### src/rtl/serial_adder_n.sv
`default_nettype none
// ============================================================================
// Module      : serial_adder_n
// Description : Bit-serial adder/subtractor, one bit per clock through a single
//               registered full-adder cell, with start/busy/done handshake.
// Revision    : 1.0 - initial release
// ============================================================================
module serial_adder_n #(
    parameter int WIDTH = 8
) (
    input  logic             clk,
    input  logic             rst,
    input  logic             start_i,
    input  logic             sub_i,
    input  logic [WIDTH-1:0] a_i,
    input  logic [WIDTH-1:0] b_i,
    output logic             busy_o,
    output logic             done_o,
    output logic [WIDTH-1:0] sum_o,
    output logic             cout_o,
    output logic             ovf_o
);

    localparam int CW = (WIDTH > 1) ? $clog2(WIDTH) : 1;
    localparam logic [CW-1:0] LAST_BIT = CW'(WIDTH - 1);

    typedef enum logic [1:0] {
        ST_IDLE = 2'd0,
        ST_RUN  = 2'd1,
        ST_DONE = 2'd2
    } state_t;

    state_t           state_q;
    logic [WIDTH-1:0] ra_q;
    logic [WIDTH-1:0] rb_q;
    logic [WIDTH-2:0] rs_q;
    logic [WIDTH-1:0] sum_q;
    logic [CW-1:0]    n_q;
    logic             c_q;
    logic             cout_q;
    logic             ovf_q;
    logic             busy_q;
    logic             done_q;

    logic             s_d;
    logic             c_d;
    logic [WIDTH-1:0] rs_d;

    // Full-adder cell on the current LSBs; rs_d is the result with this bit on top.
    assign s_d  = ra_q[0] ^ rb_q[0] ^ c_q;
    assign c_d  = (ra_q[0] & rb_q[0]) | (ra_q[0] & c_q) | (rb_q[0] & c_q);
    assign rs_d = {s_d, rs_q};

    always_ff @(posedge clk) begin
        if (rst) begin
            state_q <= ST_IDLE;
            ra_q    <= '0;
            rb_q    <= '0;
            rs_q    <= '0;
            sum_q   <= '0;
            n_q     <= '0;
            c_q     <= 1'b0;
            cout_q  <= 1'b0;
            ovf_q   <= 1'b0;
            busy_q  <= 1'b0;
            done_q  <= 1'b0;
        end else begin
            case (state_q)
                ST_IDLE: begin
                    done_q <= 1'b0;
                    if (start_i) begin
                        // Subtraction is a + ~b + 1, the +1 entering as the initial carry.
                        ra_q    <= a_i;
                        rb_q    <= sub_i ? ~b_i : b_i;
                        c_q     <= sub_i;
                        n_q     <= '0;
                        rs_q    <= '0;
                        busy_q  <= 1'b1;
                        state_q <= ST_RUN;
                    end
                end
                ST_RUN: begin
                    rs_q <= rs_d[WIDTH-1:1];
                    ra_q <= ra_q >> 1;
                    rb_q <= rb_q >> 1;
                    c_q  <= c_d;
                    n_q  <= n_q + CW'(1);
                    if (n_q == LAST_BIT) begin
                        sum_q   <= rs_d;
                        cout_q  <= c_d;
                        ovf_q   <= c_q ^ c_d;
                        done_q  <= 1'b1;
                        busy_q  <= 1'b0;
                        state_q <= ST_DONE;
                    end
                end
                ST_DONE: begin
                    done_q  <= 1'b0;
                    state_q <= ST_IDLE;
                end
                default: begin
                    done_q  <= 1'b0;
                    busy_q  <= 1'b0;
                    state_q <= ST_IDLE;
                end
            endcase
        end
    end

    assign busy_o = busy_q;
    assign done_o = done_q;
    assign sum_o  = sum_q;
    assign cout_o = cout_q;
    assign ovf_o  = ovf_q;

endmodule
`default_nettype wire
### config.mk
export PLATFORM = asap7
export DESIGN_NAME = serial_adder_n
export DESIGN_NICKNAME = d
export VERILOG_FILES = /design/src/rtl/serial_adder_n.sv
export SDC_FILE = /design/constraint.sdc
export NUM_CORES = 1
export LEC_CHECK = 0
export BUFFER_PORTS_ARGS = -buffer_cell BUFx2_ASAP7_75t_R
export CORE_ASPECT_RATIO = 0.75
export CORE_MARGIN = 3
export CORE_UTILIZATION = 61
export CORNER = WC
export DETAILED_ROUTE_END_ITERATION = 10
export GPL_ROUTABILITY_DRIVEN = 0
export PLACE_DENSITY = 0.91
export SKIP_CTS_REPAIR_TIMING = 1
export SLEW_MARGIN = 20
export SYNTH_ARGS = -nofsm -noshare
export SYNTH_HDL_FRONTEND = slang
export SYNTH_SLANG_ARGS = --single-unit
### constraint.sdc
# times in ps, capacitances in fF
create_clock -name clk -period 760 [get_ports clk]
set_clock_uncertainty 15 [all_clocks]
set_input_delay 152 -clock clk [delete_from_list [all_inputs] [get_ports clk]]
set_output_delay 152 -clock clk [all_outputs]
set_load 1 [all_outputs]
==> flow_summary.ini, run 1 <==
[synthesis]
postSynthCellCount = 197
synth-seq-cells = 41
synth_cell_types = 25
ys_warn_count = 1
syn-num-nets = 218
yosys.area_share.simple = 0.1055
synth_top_area_frac = 0.4240
synth_xor_area_frac = 0.05119
yosys.area.top_type = DFFHQNx1
synth_area_leaders = DFFHQNx1 42%, NAND2x1 5.9%, BUFx6f 5.7%, AOI221x1 5.1%, OA21x2 5.1%
synth_seq_area_share = 0.4240
synth_comb_area_leader = compound AO/OA/AOI/OAI gates
synth-compound-area-share = 0.2782
synth_commonest_cells = 41 x DFFHQNx1, 31 x INVx1, 19 x NAND2x1
async_flop_share = 0
synth_fa_ha_area_frac = 0.007239
synth_area_sq_um = 28.20
avgSynthCellArea_sq_um = 0.1431
ys.flop_type = DFFHQNx1
synth_most_common_cell = DFFHQNx1

[cells_and_area]
fin_nets = 238
final_area_sq_um = 30.11
area_growth_pct = 6.772
drive_above_1_share = 0.3716
diodes = 0

[setup_path]
rrSetupSlack_ps = 304
critPathKind = flop to flop
r2r-end = cout_o
timing.rr.start = n_q[1]
rr_worst_depth = 6
cp.required_ps = 803
worstSetupStartpointType = flop
arrival_ps = 499
crit_path_end_kind = flop
crit_fanout = 9

[grt]
grt_max_degree = 21
grt_pass1_wl_um = 766
gr-total-overflow = 0
grt_pass1_vias = 1614
track_usage = 0.03571

[floorplanning]
pin_count = 32
core_area_sq_um = 41.99
rows = 20
fp.dieW_um = 13.85
die_area_sq_um = 164.6
start_util = 0.6715
die_h_um = 11.89

[sta]
setup_viol = 0
fin_crit_sh = 0.6005
period_needed_ps = 456.3
rsz0062_at_grt = false
fmax_ghz = 2.191
worst_pin_slew_ps = 197.6
slew_viol_final = 0
timing_hold_violations_final = 0
fin_setup_tns_ps = 0
slew_headroom = 0.3824

[placement]
dpl.hpwl_um = 374.9
portBuffers = 31
placed_area_sq_um = 29.28

[detailed_routing]
wl_m3_um = 211
drt-initial-drc-count = 17
via_per_inst = 6.616
drt-m2-wl_um = 184
drc = 0
via_count = 1707
ant_nets = 0
dr_wl_m4_um = 53
wl_per_cell_um = 1.857
drt_wl_total_um = 479
firstDrtPassIters = 2

[cts]
cts_buffer_depth = 2
cts_tree = built
h-tree-depth = 2
path_clk_slew_ps = 55
cts-buffers-inserted = 5
root_buffer = BUFx2
cts_sinks = 41
clk_latency_ps = 79

[job]
maxCapViolations = 0

[power_and_ir_drop]
power_density_nw_per_um2 = 3122
power_leakage_uw = 0.3428
ir_drop_uv = 1213

[status]
status = finished, final reports clean

[worst_hold_path]
holdPathEnd = n_q[2]
hold_path_depth = 1
min_from = n_q[2]
hold_class = flop to flop
## registers in the layout, indices dropped and copies added (netlist names)
signal	count
rs_q	7
busy_o	1
ovf_o	1
cout_o	1
n_q	3
state_q	2
done_o	1
c_q	1
rb_q	8
ra_q	8
sum_o	8
## cells by family after synthesis
family / count (synthesis)
AO/OA/AOI/OAI: 60
buffers and inverters: 52
flip-flops: 41
AND/OR/NAND/NOR: 34
XOR/XNOR: 9
adder cells (fa/ha/maj): 1
## cell type report
class	count	area, sq um
fillers	203	11.88
well taps	40	1.166
inverters	31	1.356
multi-input cells	104	12.47
repair buffers	34	2.537
clock buffers	7	0.5540
flip-flops and latches	41	11.96
clock inverters	1	0.07290
## worst max-delay path by stage
stage	startpoint	endpoint	slack, ps	depth (start not counted)
2_1_floorplan	n_q[1]	sum_o[0]	384	6
6_report	n_q[1]	cout_o	304	6
3_5_place_dp	rst	n_q[2]	284	4
5_1_grt	n_q[1]	sum_o[7]	296	6
4_1_cts	n_q[1]	ovf_o	319	4
3_3_place_gp	rst	n_q[2]	291	4
## stage by stage
stage	util	worst slack (ps)	total power, uW	std cells	hold slack, ps
finish	0.7170	303.7	94.00	258	60.97
global placement	0.6972	290.7	71.54	248	61.47
detailed placement	0.6972	284.2	72.01	248	61.75
global route	0.7170	295.7	96.72	258	64.89
CTS	0.7122	319.2	94.17	256	60.93
floorplan	-	384.2	69.53	197	59.09
## critical path, cell delays in order (launching register included)
cell and delay [ps]:
DFFHQNx1 108, OR3x1 73, OR3x1 83, BUFx4f 55, BUFx3 40, NAND2x1 18, OA211x2 41
## metal layers
metal | share of wire | vias up | track usage
M1 | - | 693 | -
M2 | 0.38 | 900 | 0.07472
M3 | 0.44 | 91 | 0.06522
M4 | 0.11 | 23 | 0.01942
M5 | 0.063 | 0 | 0.01570
M6 | 0 | 0 | 0
M7 | 0 | - | 0
## power by group
part | leakage (uW) | internal (uW) | total (uW) | switching [uW]
sequential | 0.109 | 53.1 | 55.0 | 1.77
clock | 0.00860 | 8.58 | 24.1 | 15.5
combinational | 0.225 | 7.21 | 14.9 | 7.44
total | 0.343 | 68.9 | 94.0 | 24.7
## cell usage in the layout, fill, tap and decap left out, types with 2 or more instances in the layout
cell / netlist / final
BUFx4f: 0 / 2
OA211x2: 11 / 11
AND2x2: 4 / 4
AOI21x1: 9 / 9
DFFHQNx1: 41 / 41
OR3x1: 5 / 5
INVx1: 31 / 31
OA21x2: 14 / 14
XNOR2x2: 7 / 7
XOR2x2: 2 / 2
AO221x1: 7 / 7
NOR2x1: 2 / 2
BUFx2: 6 / 38
AO22x1: 2 / 2
NAND2x1: 19 / 19
AOI221x1: 7 / 7
AND3x1: 3 / 3
OAI22x1: 7 / 7
Power figures use the tool's default switching activity.
==> run 2, diff against run 1 <==
--- a/config.mk
+++ b/config.mk
@@ -8,11 +8,11 @@
 export BUFFER_PORTS_ARGS = -buffer_cell BUFx2_ASAP7_75t_R
 export CORE_ASPECT_RATIO = 0.75
 export CORE_MARGIN = 3
-export CORE_UTILIZATION = 61
+export CORE_UTILIZATION = 57
 export CORNER = WC
 export DETAILED_ROUTE_END_ITERATION = 10
 export GPL_ROUTABILITY_DRIVEN = 0
-export PLACE_DENSITY = 0.91
+export PLACE_DENSITY = 0.86
 export SKIP_CTS_REPAIR_TIMING = 1
 export SLEW_MARGIN = 20
 export SYNTH_ARGS = -nofsm -noshare
==> constraint.sdc (replaced) <==
# times in ps, capacitances in fF
create_clock -name clk -period 467 [get_ports clk]
set_clock_uncertainty 15 [all_clocks]
set_input_delay 93.4 -clock clk [delete_from_list [all_inputs] [get_ports clk]]
set_output_delay 93.4 -clock clk [all_outputs]
set_load 1 [all_outputs]
==> flow_summary.ini, run 2 (synthesis gave the netlist of run 1 again) <==
[status]
status = finished, final reports clean

[floorplanning]
die_h_um = 12.09
rows = 21
fp.dieW_um = 14.12
core_area_sq_um = 45.62
start_util = 0.6181
die_area_sq_um = 170.7
pin_count = 32

[sta]
period_needed_ps = 416.3
fmax_ghz = 2.402
fin_setup_tns_ps = 0
slew_viol_final = 0
rsz0062_at_grt = false
setup_viol = 0
worst_pin_slew_ps = 196.0
slew_headroom = 0.3874
timing_hold_violations_final = 0
fin_crit_sh = 0.8914
whs_ps = 29.68

[detailed_routing]
via_count = 1680
drt_wl_total_um = 465
wl_per_cell_um = 1.782
drt-initial-drc-count = 27
via_per_inst = 6.437
firstDrtPassIters = 2
drt-m2-wl_um = 189
ant_nets = 0
wl_m3_um = 188
drc = 0
dr_wl_m4_um = 53

[setup_path]
arrival_ps = 461
cp_common_cell = OR3x1
crit_fanout = 20
cp.required_ps = 512
max_stage_delay_ps = 107
worstPathCellList = OR3x1, OR3x1, BUFx2, NAND2x1, OA211x2
path_delay_family = simple AND/OR/NAND/NOR gates
critPathKind = flop to flop
crit_path_end_kind = flop
critPathBufInv = 1
worstSetupStartpointType = flop
crit_slowest_cell = DFFHQNx1

[grt]
grt_max_degree = 21
track_usage = 0.03405
gr-total-overflow = 0
grt_pass1_wl_um = 743
grt_pass1_vias = 1571

[power_and_ir_drop]
power_leakage_uw = 0.3436
ir_drop_uv = 1869
power_density_nw_per_um2 = 5142

[cells_and_area]
regArea_sq_um = 11.96
fillers = 245
fin_nets = 240
multiInputGateArea_sq_um = 12.47
area_growth_pct = 7.341
drive_above_1_share = 0.3744
fin_cells = 261
mostFrequentLayoutCells = 41 x DFFHQNx1, 41 x BUFx2, 31 x INVx1
diodes = 0

[job]
maxCapViolations = 0

[cts]
cts-buffers-inserted = 5
cts_tree = built
root_buffer = BUFx2
cts_sinks = 41
cts_buffer_depth = 2
path_clk_slew_ps = 59
h-tree-depth = 2
clk_latency_ps = 82

[placement]
portBuffers = 31
dpl.hpwl_um = 360.4
numPlacedInstances = 254

[worst_hold_path]
hold_class = input pin to flop
run 2: changes by cell type in the layout (fill, tap and decap cells not counted), sizes merged:
| cell | change |
|---|---|
| BUF | +1 |
run 2: cell type report:
cell class	instances	share of cell area
clock inverters	1	0.002408
clock buffers	6	0.01879
inverters	31	0.04480
flip-flops and latches	41	0.3950
repair buffers	36	0.08671
multi-input cells	104	0.4118
well taps	42	0.04046
run 2: worst paths after layout:
check	startpoint	slack [ps]	end	depth (start not counted)
worst min-delay path	a_i[4]	30	ra_q[4]	3
worst max register to register	n_q[0]	51	ovf_o	5
worst min register to register	n_q[2]	62	n_q[2]	1
worst max-delay path	n_q[0]	51	ovf_o	5
run 2: routing by layer:
layer	global-route usage	share of wire
M2	0.07577	0.41
M3	0.05318	0.40
M4	0.02238	0.11
M5	0.01844	0.069
M6	0	0
M7	0	0
run 2: stage by stage:
step / total power, uW / cell area, sq um / setup WS, ps / utilization
2_1_floorplan: 112.9 / 28.20 / 91.18 / -
3_3_place_gp: 116.9 / 29.63 / 63.66 / 0.6494
3_5_place_dp: 117.3 / 29.63 / 64.70 / 0.6494
4_1_cts: 156.6 / 30.27 / 53.92 / 0.6635
5_1_grt: 160.1 / 30.27 / 39.45 / 0.6635
6_report: 155.6 / 30.27 / 50.70 / 0.6635
run 2: worst min-delay path, cell delays in order:
cell and delay [ps]:
BUFx2 24, NAND2x1 17, AOI221x1 21
run 2: report_power, final:
| part | leakage (uW) | switching, uW | internal (uW) |
|---|---|---|---|
| Sequential | 0.109 | 2.81 | 86.5 |
| Combinational | 0.224 | 12.0 | 12.0 |
| Clock | 0.0100 | 25.6 | 16.4 |
==> run 3, diff against run 2 <==
--- a/config.mk
+++ b/config.mk
@@ -8,11 +8,11 @@
 export BUFFER_PORTS_ARGS = -buffer_cell BUFx2_ASAP7_75t_R
 export CORE_ASPECT_RATIO = 0.75
 export CORE_MARGIN = 3
-export CORE_UTILIZATION = 57
+export CORE_UTILIZATION = 50
 export CORNER = WC
 export DETAILED_ROUTE_END_ITERATION = 10
 export GPL_ROUTABILITY_DRIVEN = 0
-export PLACE_DENSITY = 0.86
+export PLACE_DENSITY = 0.78
 export SKIP_CTS_REPAIR_TIMING = 1
 export SLEW_MARGIN = 20
 export SYNTH_ARGS = -nofsm -noshare
==> flow_summary.ini, run 3 (synthesis gave the netlist of run 1 again) <==
[status]
status = finished, final reports clean

[detailed_routing]
drc = 0
ant_nets = 0
wl_per_cell_um = 1.730
drt_wl_total_um = 462
firstDrtPassIters = 4
drt-initial-drc-count = 23
via_per_inst = 6.266
via_count = 1673

[placement]
portBuffers = 31
dpl.hpwl_um = 354.9

[power_and_ir_drop]
power_density_nw_per_um2 = 5520
power_leakage_uw = 0.3522
fin_total_pwr_uw = 170.1
ir_drop_uv = 3465

[sta]
timing_hold_violations_final = 0
whs_ps = 28.52
rsz0062_at_grt = false
fmax_ghz = 2.444
period_needed_ps = 409.2
fin_crit_sh = 0.8762
worst_pin_slew_ps = 138.3
slew_headroom = 0.5679
slew_viol_final = 0
setup_viol = 0
fin_setup_tns_ps = 0

[floorplanning]
rows = 23
die_area_sq_um = 183.4
pin_count = 32
die_h_um = 12.50
start_util = 0.5256
core_area_sq_um = 53.65
fp.dieW_um = 14.67

[setup_path]
arrival_ps = 455
rr_worst_depth = 5
crit_fanout = 20
max_stage_delay_ps = 106
worstPathCellList = OR3x1, OR3x1, BUFx2, NAND2x1, OA211x2
critPathBufInv = 1
cp.required_ps = 513
critical_path_depth = 5
crit_slowest_cell = DFFHQNx1
path_delay_family = simple AND/OR/NAND/NOR gates
critPathKind = flop to flop
worstSetupStartpointType = flop
cp_common_cell = OR3x1
crit_path_end_kind = flop

[cts]
cts_sinks = 41
root_buffer = BUFx2
path_clk_slew_ps = 62
clk_latency_ps = 82
cts-buffers-inserted = 5
cts_buffer_depth = 2
cts_tree = built
h-tree-depth = 2

[worst_hold_path]
hold_path_depth = 3
hold_class = input pin to flop

[cells_and_area]
final_common_cell = BUFx2
fin_nets = 241
area_growth_pct = 9.254
drive_above_1_share = 0.3801
mostFrequentLayoutCells = 42 x BUFx2, 41 x DFFHQNx1, 31 x INVx1
diodes = 0

[grt]
grt_max_degree = 21
gr-total-overflow = 0
grt_pass1_wl_um = 758
grt_pass1_vias = 1610
track_usage = 0.03239

[job]
maxCapViolations = 0
[run 3: cell types whose count changed in the layout (fill, tap and decap cells not counted), sizes merged]
| cell | change |
|---|---|
| BUF | +2 |
[run 3: final timing paths]
kind / startpoint / to / slack, ps
setup / recovery: n_q[1] / cout_o / 58
hold / removal: a_i[3] / ra_q[3] / 29
setup reg to reg: n_q[1] / cout_o / 58
hold reg to reg: rb_q[0] / rb_q[0] / 62
[run 3: through the flow]
step	setup slack [ps]	cells	instance area, sq um	util
after CTS	56.42	267	30.81	0.5742
after floorplan	91.18	197	28.20	-
after global placement	71.80	259	29.82	0.5557
after detailed placement	64.67	259	29.82	0.5557
after global routing	41.96	267	30.81	0.5742
final	57.82	267	30.81	0.5742
[run 3: power breakdown]
part | internal, uW | leakage (uW) | switching [uW]
sequential | 86.5 | 0.109 | 2.90
clock | 29.1 | 0.0176 | 26.9
combinational | 12.1 | 0.225 | 12.1
total | 128 | 0.352 | 41.9
[run 3: worst reg2reg max path, stage delays in order (launching register included)]
cell and delay (ps):
DFFHQNx1 106, OR3x1 73, OR3x1 50, BUFx2 67, NAND2x1 38, OA211x2 43
[run 3: layout make-up]
| type | instances | area [sq um] |
|---|---|---|
| Sequential cell | 41 | 11.96 |
| Clock inverter | 1 | 0.07290 |
| Inverter | 31 | 1.356 |
| Timing Repair Buffer | 37 | 2.697 |
| Multi-Input combinational cell | 104 | 12.47 |
| Clock buffer | 7 | 0.9185 |
| Fill cell | 280 | 22.85 |
| Tap cell | 46 | 1.341 |
[run 3: routing by layer]
metal  global-route usage  vias up  routed length (um)
M1                      -      699                   -
M2                0.07263      875                 190
M3                0.04830       74                 172
M4                0.02122       25                  57
M5                0.01885        0                  42
M6                      0        0                   0
M7                      0        -                   0
